<file path="src/rtl/spi_master_shifter.sv">
// -----------------------------------------------------------------------------
// spi_master_shifter
//   SPI mode 0 (CPOL=0, CPHA=0) master shift engine. Takes a parallel word over
//   a valid/ready handshake, serialises it on mosi and assembles miso into
//   rx_data. bit_tick pulses once per sampling (rising sclk) edge and feeds the
//   shared bit Counter's enable; frame/bit state is owned here.
//
//   Optional feature macro: SPI_LSB_FIRST_EN
//     defined   : bit 0 shifted out first, first miso bit lands in rx_data[0]
//     undefined : MSB first, first miso bit lands in rx_data[DATA_W-1]
//
// Ports
//   clk, counter_rst     clock (posedge) / async active-low reset
//   clk_div              sclk half-period = clk_div+1 clocks, latched at accept
//   tx_data/valid/ready  transmit word handshake (ready == IDLE)
//   rx_data/rx_valid     captured word, one-cycle valid pulse
//   busy                 frame in progress
//   bit_tick             one pulse per sampled bit
//   sclk/mosi/miso/cs_n  SPI pins
// -----------------------------------------------------------------------------
module spi_master_shifter #(
    parameter int DATA_W = 8,
    parameter int DIV_W  = 8
) (
    input  logic              clk,
    input  logic              counter_rst,
    input  logic [DIV_W-1:0]  clk_div,
    input  logic [DATA_W-1:0] tx_data,
    input  logic              tx_valid,
    output logic              tx_ready,
    output logic [DATA_W-1:0] rx_data,
    output logic              rx_valid,
    output logic              busy,
    output logic              bit_tick,
    output logic              sclk,
    output logic              mosi,
    input  logic              miso,
    output logic              cs_n
);

    localparam int BCW = (DATA_W > 1) ? $clog2(DATA_W) : 1;
    localparam logic [BCW-1:0] LAST_BIT = BCW'(DATA_W - 1);

    typedef enum logic [1:0] {IDLE, SETUP, SHIFT, HOLD} state_t;

    state_t            state;
    logic [DIV_W-1:0]  div_q;    // latched clk_div
    logic [DIV_W:0]    div_cnt;  // one extra bit so H = 2^DIV_W and 2H never wrap
    logic [DATA_W-1:0] sr;       // shared tx/rx shift register
    logic [BCW-1:0]    bit_cnt;

    logic              half_done;
    logic              hold_done;
    logic              first_bit;
    logic              next_bit;
    logic [DATA_W-1:0] sr_shift;

    assign tx_ready  = (state == IDLE);
    assign busy      = (state != IDLE);

    // div_cnt == H-1 ends a half period; div_cnt == 2H-1 ends HOLD
    assign half_done = (div_cnt == {1'b0, div_q});
    assign hold_done = (div_cnt == {div_q, 1'b1});

`ifdef SPI_LSB_FIRST_EN
    assign first_bit = tx_data[0];
    assign sr_shift  = {miso, sr[DATA_W-1:1]};
    assign next_bit  = sr[0];
`else
    assign first_bit = tx_data[DATA_W-1];
    assign sr_shift  = {sr[DATA_W-2:0], miso};
    assign next_bit  = sr[DATA_W-1];
`endif

    always_ff @(posedge clk or negedge counter_rst) begin
        if (!counter_rst) begin
            state    <= IDLE;
            div_q    <= '0;
            div_cnt  <= '0;
            sr       <= '0;
            bit_cnt  <= '0;
            rx_data  <= '0;
            rx_valid <= 1'b0;
            bit_tick <= 1'b0;
            sclk     <= 1'b0;
            mosi     <= 1'b0;
            cs_n     <= 1'b1;
        end else begin
            rx_valid <= 1'b0;
            bit_tick <= 1'b0;
            case (state)
                IDLE: begin
                    if (tx_valid && tx_ready) begin
                        sr      <= tx_data;
                        div_q   <= clk_div;
                        div_cnt <= '0;
                        bit_cnt <= '0;
                        cs_n    <= 1'b0;
                        sclk    <= 1'b0;
                        mosi    <= first_bit;
                        state   <= SETUP;
                    end
                end
                SETUP: begin
                    if (half_done) begin
                        // first rising edge: sample bit 0 of the frame
                        div_cnt  <= '0;
                        sclk     <= 1'b1;
                        sr       <= sr_shift;
                        bit_tick <= 1'b1;
                        state    <= SHIFT;
                    end else begin
                        div_cnt <= div_cnt + 1'b1;
                    end
                end
                SHIFT: begin
                    if (half_done) begin
                        div_cnt <= '0;
                        if (sclk) begin
                            sclk <= 1'b0;
                            if (bit_cnt == LAST_BIT) begin
                                state <= HOLD;
                            end else begin
                                bit_cnt <= bit_cnt + 1'b1;
                                mosi    <= next_bit;
                            end
                        end else begin
                            sclk     <= 1'b1;
                            sr       <= sr_shift;
                            bit_tick <= 1'b1;
                        end
                    end else begin
                        div_cnt <= div_cnt + 1'b1;
                    end
                end
                HOLD: begin
                    // HOLD spans the last sclk-low half period plus H hold
                    // cycles, giving cs_n low for (2*DATA_W+2)*H in total.
                    if (hold_done) begin
                        div_cnt  <= '0;
                        cs_n     <= 1'b1;
                        rx_data  <= sr;
                        rx_valid <= 1'b1;
                        state    <= IDLE;
                    end else begin
                        div_cnt <= div_cnt + 1'b1;
                    end
                end
                default: state <= IDLE;
            endcase
        end
    end

endmodule

</file>
<file path="config.mk">
export PLATFORM = ihp-sg13g2
export DESIGN_NAME = spi_master_shifter
export DESIGN_NICKNAME = d
export VERILOG_FILES = /design/src/rtl/spi_master_shifter.sv
export SDC_FILE = /design/constraint.sdc
export NUM_CORES = 1
export LEC_CHECK = 0
export ABC_AREA = 1
export BUFFER_PORTS_ARGS = -buffer_cell sg13g2_buf_2
export CAP_MARGIN = 15
export CORE_ASPECT_RATIO = 0.9
export CORE_UTILIZATION = 23
export CTS_BUF_LIST = sg13g2_buf_4 sg13g2_buf_8 sg13g2_buf_16
export DETAILED_ROUTE_END_ITERATION = 10
export GPL_TIMING_DRIVEN = 0
export PLACE_DENSITY_LB_ADDON = 0.08
export SLEW_MARGIN = 25
export SYNTH_ARGS = -nofsm -noshare
export SYNTH_HDL_FRONTEND = slang
export SYNTH_SLANG_ARGS = --single-unit
</file>
<file path="constraint.sdc">
create_clock -name clk -period 2 [get_ports clk]
set_input_delay 0.1 -clock clk [delete_from_list [all_inputs] [get_ports clk]]
set_output_delay 0.1 -clock clk [all_outputs]
set_load 0.05 [all_outputs]
</file>
# [After elaboration in Yosys (flattened, before gate mapping)]
# Index checks and enable logic that the tools add are counted.
[op_classes] n_addsub=2 eq_ne=14 n_bitwise=0 n_div=0 reduce_logical=14 muxes=38 shift=0 multipliers=0 order_cmp=0
[ops] cell="$mux 8" count=4
[ops] cell="$mux 9" count=3
[ops] cell="$pmux 9 s3" count=1
[ops] cell="$pmux 8 s3" count=1
[ops] cell="$ne 2x2->1 const B" count=7
[ops] cell="$mux 1" count=13
[ops] cell="$mux 2" count=6
[ops] cell="$mux 3" count=4
[ops] cell="$reduce_and 5->1" count=2
[ops] cell="$add 9x1->9 const B" count=1
[ops] cell="$eq 9x8->1" count=1
[ops] cell="$eq 9x9->1" count=1
[ops] cell="$pmux 2 s4" count=1
[ops] cell="$pmux 1 s2" count=3
[ops] cell="$pmux 3 s2" count=1
[ops] cell="$reduce_and 6->1" count=1
[ops] cell="$reduce_bool 2->1" count=3
[ops] cell="$eq 2x2->1 const B" count=2
[ops] cell="$reduce_and 2->1" count=2
[ops] cell="$reduce_and 4->1" count=1
[ops] cell="$add 3x1->3 const B" count=1
[ops] cell="$eq 3x3->1 const B" count=1
[ops] cell="$pmux 1 s3" count=1
[ops] cell="$reduce_and 3->1" count=1
[ops] cell="other kinds (6)" count=6
[word_totals] romBits=0 latch_bits=0 ramBits=0 wordCells=79 out_inout_bits=15 register_bits=43 mem_count=0

# [Longest topological paths before layout]
# Gate-level depths: netlist (run 1).
[logic_depth] ltp_word=5 mapped_depth=11 depth_no_buf=10

# [Worst setup path before layout (run 1)]
# OpenSTA, ideal clock, no wires.
[synth_path] path_type="reg-to-reg" from="reg state[1]" to="reg sr[6]" required_time_ns=1.873 slack_ns=0.670 n_path_buf=1 setup_time_ns=0.127 path_stages_with_launch=9 t_arrival_ns=1.203 cell_sequence="dfrbpq_1 -> nor2_2 -> inv_1 -> nor2_1 -> a21oi_2 -> nand2_2 -> buf_8 -> nand2_1 -> o21ai_1"
[synth_via] elab_chain_len=4
[synth_rtl] element="start: declaration" line="46" text="state_t state;"
[synth_rtl] element="start signal: assignment" line="77" text="state <= IDLE;"
[synth_rtl] element="start signal: assignment" line="101" text="state <= SETUP;"
[synth_rtl] element="start signal: assignment" line="111" text="state <= SHIFT;"
[synth_rtl] element="$logic_not 2->1 *" line="58" text="assign tx_ready = (state == IDLE);"
[synth_rtl] element="via tx_ready" line="30" text="output logic tx_ready,"
[synth_rtl] element="$logic_and 1x1->1" line="93" text="if (tx_valid && tx_ready) begin"
[synth_rtl] element="$ne 2x1->1 (no line)"
[synth_rtl] element="$reduce_and 5->1 (no line)"
[synth_rtl] element="end signal: assignment" line="94" text="sr <= tx_data;"
[synth_rtl] element="end signal: assignment" line="109" text="sr <= sr_shift;"
[synth_rtl] element="end signal: assignment" line="129" text="sr <= sr_shift;"
[synth_rtl] element="end: declaration" line="49" text="logic [DATA_W-1:0] sr;"
# The timed path passes the listed nets; every way through them passes the cells marked *.
# A chain may end at the register's enable or synchronous reset.

# [Worst setup path in the final report (run 1)]
[layout_path] from="reg div_cnt[5]" to="reg sr[2]"
[layout_via] elab_chain_len=3
[layout_rtl] element="start: declaration" line="48" text="logic [DIV_W:0] div_cnt;"
[layout_rtl] element="start signal: assignment" line="113" text="div_cnt <= div_cnt + 1'b1;"
[layout_rtl] element="start signal: assignment" line="133" text="div_cnt <= div_cnt + 1'b1;"
[layout_rtl] element="start signal: assignment" line="146" text="div_cnt <= div_cnt + 1'b1;"
[layout_rtl] element="$eq 9x8->1 *" line="62" text="assign half_done = (div_cnt == {1'b0, div_q});"
[layout_rtl] element="$ne 2x2->1 (no line)"
[layout_rtl] element="$reduce_and 5->1 (no line) *"
# Mark *: on every way between the ends. The rest lies on a longest branch, timed or not.

==> results of run 1 <==
==> sequential cells by signal (all words and copies together) (netlist names) <==
name / cells
bit_cnt: 3
bit_tick: 1
cs_n: 1
div_cnt: 9
div_q: 8
mosi: 1
rx_data: 8
rx_valid: 1
sclk: 1
sr: 8
state: 2
==> logic make-up (layout without fill, tap and decap cells) <==
family	after synthesis	in the layout	share of synthesized area (%)
buffers and inverters	34	95	6.565
AO/OA/AOI/OAI	52	52	12.15
AND/OR/NAND/NOR	99	99	19.70
flip-flops	43	43	51.85
multiplexers	9	9	4.020
XOR/XNOR	16	16	5.717
==> through the flow <==
stage          cells  utilization, %
2_1_floorplan    253               -
3_3_place_gp     287           25.87
3_5_place_dp     300           26.43
4_1_cts          314           27.85
5_1_grt          314           27.85
6_report         314           27.85
==> area by class of cell <==
type                       count  area, sq um  area share [%]
buffer                         6        92.53           1.967
clock buffer                   9        212.3           4.512
clock inverter                 5        27.22          0.5785
inverter                      28        174.2           3.702
multi-input combinational    176         1689           35.90
sequential                    43         2107           44.77
timing repair buffer          47        402.8           8.562
==> per-layer routing <==
layer / vias up / part of all wire, %
Metal1: 970 / -
Metal2: 794 / 48
Metal3: 6 / 51
Metal4: 0 / 0.51
Metal5: - / 0
==> worst max-delay path, cell delays in order, from the launching register on <==
cell and delay [ns]:
dfrbpq_1 0.25, inv_4 0.05, nand2_2 0.03, nand2_2 0.05, nor3_1 0.09, nand3_1 0.10, buf_4 0.12, a21oi_2 0.07
nand2_2 0.16, buf_8 0.12, buf_1 0.15, o21ai_1 0.12
==> final timing paths <==
path                                 end  slack (ns)  cells after the start
worst max-delay path               sr[2]        0.54                     11
worst min-delay path            div_q[0]        0.10                      3
worst min register to register     sr[7]        0.29                      2
worst max register to register     sr[2]        0.54                     11
max in group asynchronous       div_q[3]        1.36                      3
min in group asynchronous          sr[7]        0.30                      2
==> cells in the mapped netlist <==
cell type  instances  area, sq um
nand2_1           45        326.6
dfrbpq_1          43         2107
o21ai_1           31        281.2
inv_1             22        119.8
nor2_1            22        159.7
a21oi_1           16        145.2
xnor2_1           13        188.7
mux2_1             9        163.3
nand2b_1           9        81.65
nand2_2            7        76.20
nand3_1            6        54.43
nor2_2             4        43.55
a21oi_2            3        43.55
inv_2              3        21.77
inv_4              3        32.66
xor2_1             3        43.55
buf_4              2        29.03
buf_8              2        47.17
nand4_1            2        21.77
nor2b_1            2        18.14
nor3_1             2        18.14
a21o_1             1        12.70
a22oi_1            1        10.85
buf_1              1        7.258
buf_2              1        9.072
==> power groups by stage <==
stage / clock network (mW) / registers (mW) / logic [mW]
floorplan: 0 / 1.73 / 0.769
global placement: 0 / 1.72 / 1.10
detailed placement: 0 / 1.71 / 1.13
CTS: 0.599 / 1.71 / 1.13
global route: 0.635 / 1.73 / 1.26
finish: 0.578 / 1.70 / 1.11
==> qor.txt, run 1 <==
CP endpoint kind = flip-flop
WP data required = 2.04 ns
fin worst setup slack = 0.5384 ns
Initial Utilization = 24.04%
Layout fillers = 1174
crit share post-route = 73.08%
final std cell area, no fill = 4705 sq um
largest net degree at the start of global routing = 9
vias = 1770
Worst-Skew Late Latency = 0.17 ns
P&R area growth vs syn = 15.81%
min Tclk post-route = 1.462 ns
PwrDens = 720.1 nW/um^2
Die Wd = 175.1 microns
hold_buf cts = 0
Tot Pwr = 3.388 mW
Die Span Y = 161.1 microns
Setup crit start kind = flip-flop
Switching Share = 31.10%
Int Power = 2.334 mW
dpl ws = 0.5184 ns
combinational share of power = 32.7%
synthesis-stage register bit count = 43
global-route wire length before repair = 13240 microns
Die Area = 28200 sq um
Fin Hold WS = 0.1040 ns
P_sw = 1.054 mW
CTS Buffer Depth = 2
n_diodes = 0
setup TNS = 0 ns
max-cap violations = 0
Seq pwr share = 50.2%
unrepaired setup endpoints after global routing = false
# setup viols final = 0
leakage power = 778.4 nW
WP data arrival = 1.50 ns
maximum clock rate = 684.2 MHz
core box area = 16900 sq um
Metal3 wire length = 4340 microns
wire per inst = 26.91 microns
Avg Inst Size Synth = 16.06 sq um
CTS Buf Count = 9
share of cells above drive strength 1 = 21.66%
CTS resizes = 0
Worst Max-Slew Pin Slew = 0.3223 ns
Routed Metal4 length = 43 microns
Post-DP HPWL = 6417 microns
relative slew slack = 87.15%
io pins = 35
GRT Metal3 Usage = 8.035%
CP Launch Point = div_cnt[5]
CTS clk-pin slew, worst paths = 0.03 ns
grt Metal4 use = 0%
wl on Metal2 = 4067 microns
Tap Count = 0
vias in the first global route = 1997
Mapped Nets = 273
Routed Antenna Nets = 0
Area after DPL = 4465 sq um
Synth warnings = 1
clock skew = 0.002321 ns
hold path startpoint = clk_div[0]
Port-buffer cells = 34
WL final = 8451 microns
Synth Instances = 253
status = finished clean
overall routing resource usage = 4.345%
Post-Syn Area = 4062 sq um
max-slew violations = 0
critical path class = flip-flop to flip-flop
total congestion overflow = 0
max-fanout violation count = 0
H-tree depth = 3
CTS tree = built
worst reg2reg path startpoint = div_cnt[5]
maximum vdd drop = 0.01088 V
initial drt markers = 68
number of remaining DRC errors = 0
clock root cell = buf_8
GRT busiest layer = Metal2
Worst Path Max Fanout = 8
class of the worst hold path = input pin to flip-flop
first-pass detailed-route iteration total = 4
initial antenna violation count = 0
Final Hold Fails = 0
number of distinct library cells after synthesis = 25
most frequent cells in the layout = nand2_1 (45), dfrbpq_1 (43), buf_2 (35)
# clock sinks = 43
GRT Metal2 Usage = 9.445%
Clock power frac = 17.1%
GP Congestion = 0.4866
commonest non-fill, non-tap cell in the layout = nand2_1
DR vias/cell = 5.637
sequential area share after synthesis = 51.85%
Final #Nets = 331
postcts setup bufs = 0
placement row count = 32
(Power assumes the default switching activity.)
==> run 2, diff against run 1 <==
--- a/config.mk
+++ b/config.mk
@@ -5,7 +5,7 @@
 export SDC_FILE = /design/constraint.sdc
 export NUM_CORES = 1
 export LEC_CHECK = 0
-export ABC_AREA = 1
+export ABC_AREA = 0
 export BUFFER_PORTS_ARGS = -buffer_cell sg13g2_buf_2
 export CAP_MARGIN = 15
 export CORE_ASPECT_RATIO = 0.9
==> constraint.sdc (replaced) <==
create_clock -name clk -period 1.5 [get_ports clk]
set_input_delay 0.075 -clock clk [delete_from_list [all_inputs] [get_ports clk]]
set_output_delay 0.075 -clock clk [all_outputs]
set_load 0.05 [all_outputs]
==> run 2 against run 1 <==
  * Sequential cell count unchanged
  * Sequential power decreased by 11%
  * Combinational power decreased by 96%
  * Hold slack got worse by 0.073 ns
  * Cell area decreased by 3.5%
  * Global-route usage decreased by 0.37 points
  * Power decreased by 39%
  * First-iteration DRC count decreased by 12%
  * Clock skew increased by 0.0039 ns
  * Area after synthesis decreased by 2.7%
  * Register-to-register slack got worse by 0.39 ns
  * Largest cell class unchanged
  * Highest routed layer unchanged
==> qor.txt, run 2 <==
Mapped Nets = 214
number of remaining DRC errors = 0
Multi-input gate area = 1695 sq um
Worst-Skew Late Latency = 0.23 ns
max-slew violations = 0
r2r endpoint = bit_cnt[0]
unrepaired setup endpoints after global routing = false
Fin Hold WS = 0.03104 ns
Most used DFF post-synth = dfrbpq_1
placement row count = 32
Tap Count = 0
leakage power = 778.7 nW
vias = 1569
Die Area = 27590 sq um
combinational share of power = 1.9%
critical path class = flip-flop to flip-flop
hold path startpoint = clk_div[4]
number of distinct library cells after synthesis = 26
final non-filler cell total = 256
share of cells above drive strength 1 = 23.44%
Area contributors post-synth = dfrbpq_1 (53%), mux2_1 (16%), xor2_1 (7.7%), nor2_1 (3.3%), nand4_1 (2.5%)
io pins = 35
leading area contributor after synthesis = dfrbpq_1
Clock power frac = 24.6%
status = finished clean
Die Wd = 173.2 microns
n_diodes = 0
global-route wire length before repair = 12080 microns
Synth Instances = 194
critical path's slowest cell = dfrbpq_1
Routed Antenna Nets = 0
Int Power = 1.773 mW
worst reg2reg path startpoint = div_cnt[1]
Area after DPL = 4340 sq um
hold_buf cts = 0
# setup viols final = 0
CTS Buf Count = 9
largest net degree at the start of global routing = 9
max-fanout violation count = 0
Switching Share = 14.59%
synth cell count leaders = dfrbpq_1 (43), mux2_1 (35), xor2_1 (21)
maximum clock rate = 737.6 MHz
H-tree depth = 3
total congestion overflow = 0
FF-to-FF path depth = 7
CP endpoint kind = flip-flop
# clock sinks = 43
initial drt markers = 60
final std cell area, no fill = 4541 sq um
wire per inst = 29.65 microns
critical-path cell list = xor2_1 -> nor4_2 -> buf_1 -> nand3_1 -> buf_4 -> nor4_1 -> a21o_1
crit share post-route = 90.38%
maximum vdd drop = 0.003028 V
Tot Pwr = 2.077 mW
synthesis-stage register bit count = 43
Post-DP HPWL = 5779 microns
clock skew = 0.006179 ns
count leader, synth = dfrbpq_1
CTS Buffer Depth = 2
sequential cell area = 2107 sq um
Die Span Y = 159.4 microns
placed insts = 239
Seq pwr share = 73.4%
relative slew slack = 86.60%
clock root cell = buf_4
Synth warnings = 1
core box area = 16660 sq um
Post-Syn Area = 3952 sq um
Final #Nets = 273
Setup crit start kind = flip-flop
WP data required = 1.61 ns
min Tclk post-route = 1.356 ns
vias in the first global route = 1760
class of the worst hold path = input pin to flip-flop
Worst Max-Slew Pin Slew = 0.3359 ns
commonest non-fill, non-tap cell in the layout = dfrbpq_1
first-pass detailed-route iteration total = 4
Initial Utilization = 23.72%
Worst Path Max Fanout = 6
GP Congestion = 0.4914
P&R area growth vs syn = 14.92%
P_sw = 0.3030 mW
hold worst-path end = div_q[4]
overall routing resource usage = 3.976%
CTS tree = built
Layout fillers = 1129
CTS clk-pin slew, worst paths = 0.05 ns
Port-buffer cells = 34
cell depth of the worst min-delay path = 2
Largest register FFs = 9
max incr delay on CP = 0.27 ns
r2r setup slk = 0.14 ns
Top reg by flops = div_cnt
PwrDens = 457.3 nW/um^2
Final Hold Fails = 0
WP data arrival = 1.47 ns
fin util = 27.25%
most frequent cells in the layout = dfrbpq_1 (43), buf_2 (42), mux2_1 (35)
Avg Inst Size Synth = 20.37 sq um
sequential area share after synthesis = 53.31%
WL final = 7591 microns
DR vias/cell = 6.129
max-cap violations = 0
Synth top area share = 53.31%
initial antenna violation count = 0
## run 2: cell types whose count changed in the layout (fill, tap and decap cells not counted), moves of 8 or more
cell	previous run	this run
buf_8	11	3
xnor2_1	13	3
buf_4	2	10
o21ai_1	31	7
a21oi_1	16	6
xor2_1	3	21
mux2_1	9	35
inv_1	27	13
nand2_1	45	10
## run 2: area by class of cell
cell class	instances	area share (%)
flip-flops and latches	43	46.38
multi-input cells	135	37.32
clock buffers	9	2.877
clock inverters	5	0.5993
inverters	8	0.9589
plain buffers	8	2.517
repair buffers	48	9.349
## run 2: how the worst max path moves through the flow
| stage | slack [ns] | from | cells past startpoint | endpoint |
|---|---|---|---|---|
| 6_report | 0.14 | div_cnt[1] | 7 | bit_cnt[0] |
| 5_1_grt | 0.01 | div_cnt[1] | 7 | bit_cnt[0] |
| 4_1_cts | 0.03 | state[0] | 9 | cs_n |
| 3_5_place_dp | -0.03 | state[1] | 9 | div_cnt[4] |
| 3_3_place_gp | 0.1 | div_cnt[4] | 8 | sr[0] |
| 2_1_floorplan | 0.21 | state[0] | 7 | div_cnt[1] |
## run 2: worst max-delay path, delay by kind of cell (launching register included)
kind / cells / cell delay [ns]
and+or+nand+nor: 3 / 0.48
DFF: 1 / 0.27
buffers and inverters: 2 / 0.26
xor gates and xnor gates: 1 / 0.12
AOI/OAI and AO/OA: 1 / 0.10
## run 2: through the flow
step | setup slack, ns | setup TNS [ns]
floorplan | 0.2114 | 0
global placement | 0.09532 | 0
detailed placement | -0.02822 | -0.1257
CTS | 0.03223 | 0
global route | 0.01457 | 0
finish | 0.1443 | 0
## run 2: power by group through the flow
stage | clock [mW] | sequential (mW) | combinational, mW
after floorplan | 0 | 1.55 | 0.00278
after global placement | 0 | 1.55 | 0.0360
after detailed placement | 0 | 1.55 | 0.0417
after CTS | 0.533 | 1.52 | 0.0418
after global routing | 0.568 | 1.52 | 0.0458
final | 0.512 | 1.52 | 0.0403
## run 2: layer usage
layer	part of all wire, %	track usage, %	vias up	routed length (microns)
Metal3	50	6.955	14	3811
Metal2	49	9.173	723	3715
Metal4	0.84	0	0	64
Metal1	-	-	832	-
Metal5	0	0	-	0
## run 2: logic make-up after synthesis
| logic type | share of synthesized area, % |
|---|---|
| flops | 53.31 |
| mux | 16.07 |
| simple gates | 13.87 |
| xor+xnor | 8.816 |
| buf+inv | 3.995 |
| compound gates | 3.948 |
## run 2: what timing repair did
action | CTS | global route
setup buffers | 0 | 3
pin swaps | 0 | 2
cloned | 0 | 0
endpoints found under the hold margin | 0 | 0
endpoints found under the setup margin | 8 | 28
resized for setup | 1 | 5
==> run 3, diff against run 2 <==
--- a/config.mk
+++ b/config.mk
@@ -5,7 +5,7 @@
 export SDC_FILE = /design/constraint.sdc
 export NUM_CORES = 1
 export LEC_CHECK = 0
-export ABC_AREA = 0
+export ABC_AREA = 1
 export BUFFER_PORTS_ARGS = -buffer_cell sg13g2_buf_2
 export CAP_MARGIN = 15
 export CORE_ASPECT_RATIO = 0.9
==> constraint.sdc (replaced) <==
create_clock -name clk -period 1.6 [get_ports clk]
set_input_delay 0.08 -clock clk [delete_from_list [all_inputs] [get_ports clk]]
set_output_delay 0.08 -clock clk [all_outputs]
set_load 0.05 [all_outputs]
==> run 3 against run 2 <==
  * Wire length is 12% higher
  * Critical path depth is 4 higher
  * Maximum frequency is 2.0% lower
  * Count of clock-buffer cells in the layout stayed put
  * Clock skew is 0.0036 ns lower
==> qor.txt, run 3 (same netlist as run 1, synthesis figures left out) <==
placement row count = 32
critical path class = flip-flop to flip-flop
Routed Antenna Nets = 0
status = finished clean
critical path's slowest cell = dfrbpq_1
DR vias/cell = 5.613
max incr delay on CP = 0.25 ns
cell depth of the worst min-delay path = 3
PwrDens = 899.3 nW/um^2
initial drt markers = 70
commonest non-fill, non-tap cell in the layout = nand2_1
r2r endpoint = sr[2]
CTS Buffer Depth = 2
Final #Nets = 335
Die Area = 28200 sq um
worst reg2reg path startpoint = div_cnt[5]
Clock power frac = 17.0%
r2r setup slk = 0.22 ns
CTS clk-pin slew, worst paths = 0.03 ns
max-cap violations = 0
hold worst-path end = div_q[0]
relative slew slack = 87.11%
critical-path cell list = inv_4 -> nand2_2 -> nand2_2 -> nor3_1 -> nand3_1 -> buf_4 -> a21oi_2 -> nand2_2 -> buf_8 -> buf_1 -> o21ai_1
share of cells above drive strength 1 = 21.70%
n_diodes = 0
Worst Path Max Fanout = 8
Worst Max-Slew Pin Slew = 0.3233 ns
WP data arrival = 1.43 ns
Int Power = 2.936 mW
P_sw = 1.322 mW
io pins = 35
final std cell area, no fill = 4736 sq um
initial antenna violation count = 0
Worst-Skew Late Latency = 0.17 ns
maximum vdd drop = 0.01360 V
WP data required = 1.64 ns
vias in the first global route = 1997
Post-DP HPWL = 6417 microns
Final Hold Fails = 0
WL final = 8476 microns
maximum clock rate = 723.0 MHz
GP Congestion = 0.4866
first-pass detailed-route iteration total = 4
core box area = 16900 sq um
Tap Count = 0
unrepaired setup endpoints after global routing = false
FF-to-FF path depth = 11
wire per inst = 26.65 microns
number of remaining DRC errors = 0
# setup viols final = 0
clock root cell = buf_8
min Tclk post-route = 1.383 ns
grt Metal4 use = 0%
Switching Share = 31.04%
Seq pwr share = 49.9%
global-route wire length before repair = 13240 microns
Port-buffer cells = 34
Die Wd = 175.1 microns
largest net degree at the start of global routing = 9
GRT Metal3 Usage = 8.035%
Crit path top cell by count = nand2_2
GRT Metal2 Usage = 9.445%
GRT busiest layer = Metal2
Layout fillers = 1172
H-tree depth = 3
clock skew = 0.002543 ns
hold_buf cts = 0
Top reg by flops = div_cnt
CTS Buf Count = 9
setup TNS = 0 ns
# clock sinks = 43
overall routing resource usage = 4.345%
max-fanout violation count = 0
hold path startpoint = clk_div[0]
Area after DPL = 4465 sq um
CTS tree = built
crit share post-route = 86.45%
max-slew violations = 0
Setup crit start kind = flip-flop
Largest register FFs = 9
Initial Utilization = 24.04%
class of the worst hold path = input pin to flip-flop
total congestion overflow = 0
leakage power = 776.9 nW
combinational share of power = 33.1%
Tot Pwr = 4.259 mW
most frequent cells in the layout = nand2_1 (45), dfrbpq_1 (43), buf_2 (36)
Die Span Y = 161.1 microns
P&R area growth vs syn = 16.57%
CP endpoint kind = flip-flop
vias = 1785
## run 3: layout make-up
type / count / area, sq um / area share (%)
inverter: 28 / 174.2 / 3.678
timing repair buffer: 51 / 433.6 / 9.157
clock buffer: 9 / 212.3 / 4.483
sequential: 43 / 2107 / 44.48
clock inverter: 5 / 27.22 / 0.5747
multi-input combinational: 176 / 1689 / 35.67
buffer: 6 / 92.53 / 1.954
## run 3: power by group through the flow
stage	combinational, mW	sequential [mW]	clock [mW]
after floorplan	0.961	2.16	0
after global placement	1.38	2.14	0
after detailed placement	1.41	2.14	0
after CTS	1.41	2.13	0.749
after global routing	1.60	2.17	0.794
final	1.41	2.12	0.723
## run 3: timing repair
| action | 4_1_cts | 5_1_grt |
|---|---|---|
| setup buffers | 0 | 4 |
| resized for setup | 0 | 1 |
| endpoints found under the setup margin | 0 | 8 |
## run 3: how the worst max path moves through the flow
stage | startpoint | end | slack [ns] | cells past startpoint
after floorplan | state[1] | sr[6] | 0.27 | 8
after global placement | div_cnt[5] | sr[1] | 0.29 | 10
after detailed placement | div_cnt[5] | sr[4] | 0.12 | 11
after CTS | div_cnt[5] | rx_data[1] | 0.11 | 9
after global routing | state[1] | sclk | 0.06 | 11
final | div_cnt[5] | sr[2] | 0.22 | 11
## run 3: routing by layer
metal,vias up,wire [microns]
Metal1,979,-
Metal2,796,4058
Metal3,10,4351
Metal4,0,66
Metal5,-,0
## run 3: worst max-delay path, delay by kind of cell (launching register included)
kind	cells	cell delay [ns]
buffers and inverters	4	0.42
AND/OR/NAND/NOR	5	0.38
flip-flops	1	0.25
AO/OA/AOI/OAI	2	0.19
## run 3: per-stage QoR
step                hold slack, ns  utilization, %  std cells  worst slack (ns)
floorplan                   0.1770               -        253            0.2701
global placement            0.2580           25.87        287            0.2913
detailed placement          0.2586           26.43        300            0.1184
CTS                        0.07183           27.85        314            0.1054
global route               0.07364           28.03        318           0.05698
finish                     0.08389           28.03        318            0.2169
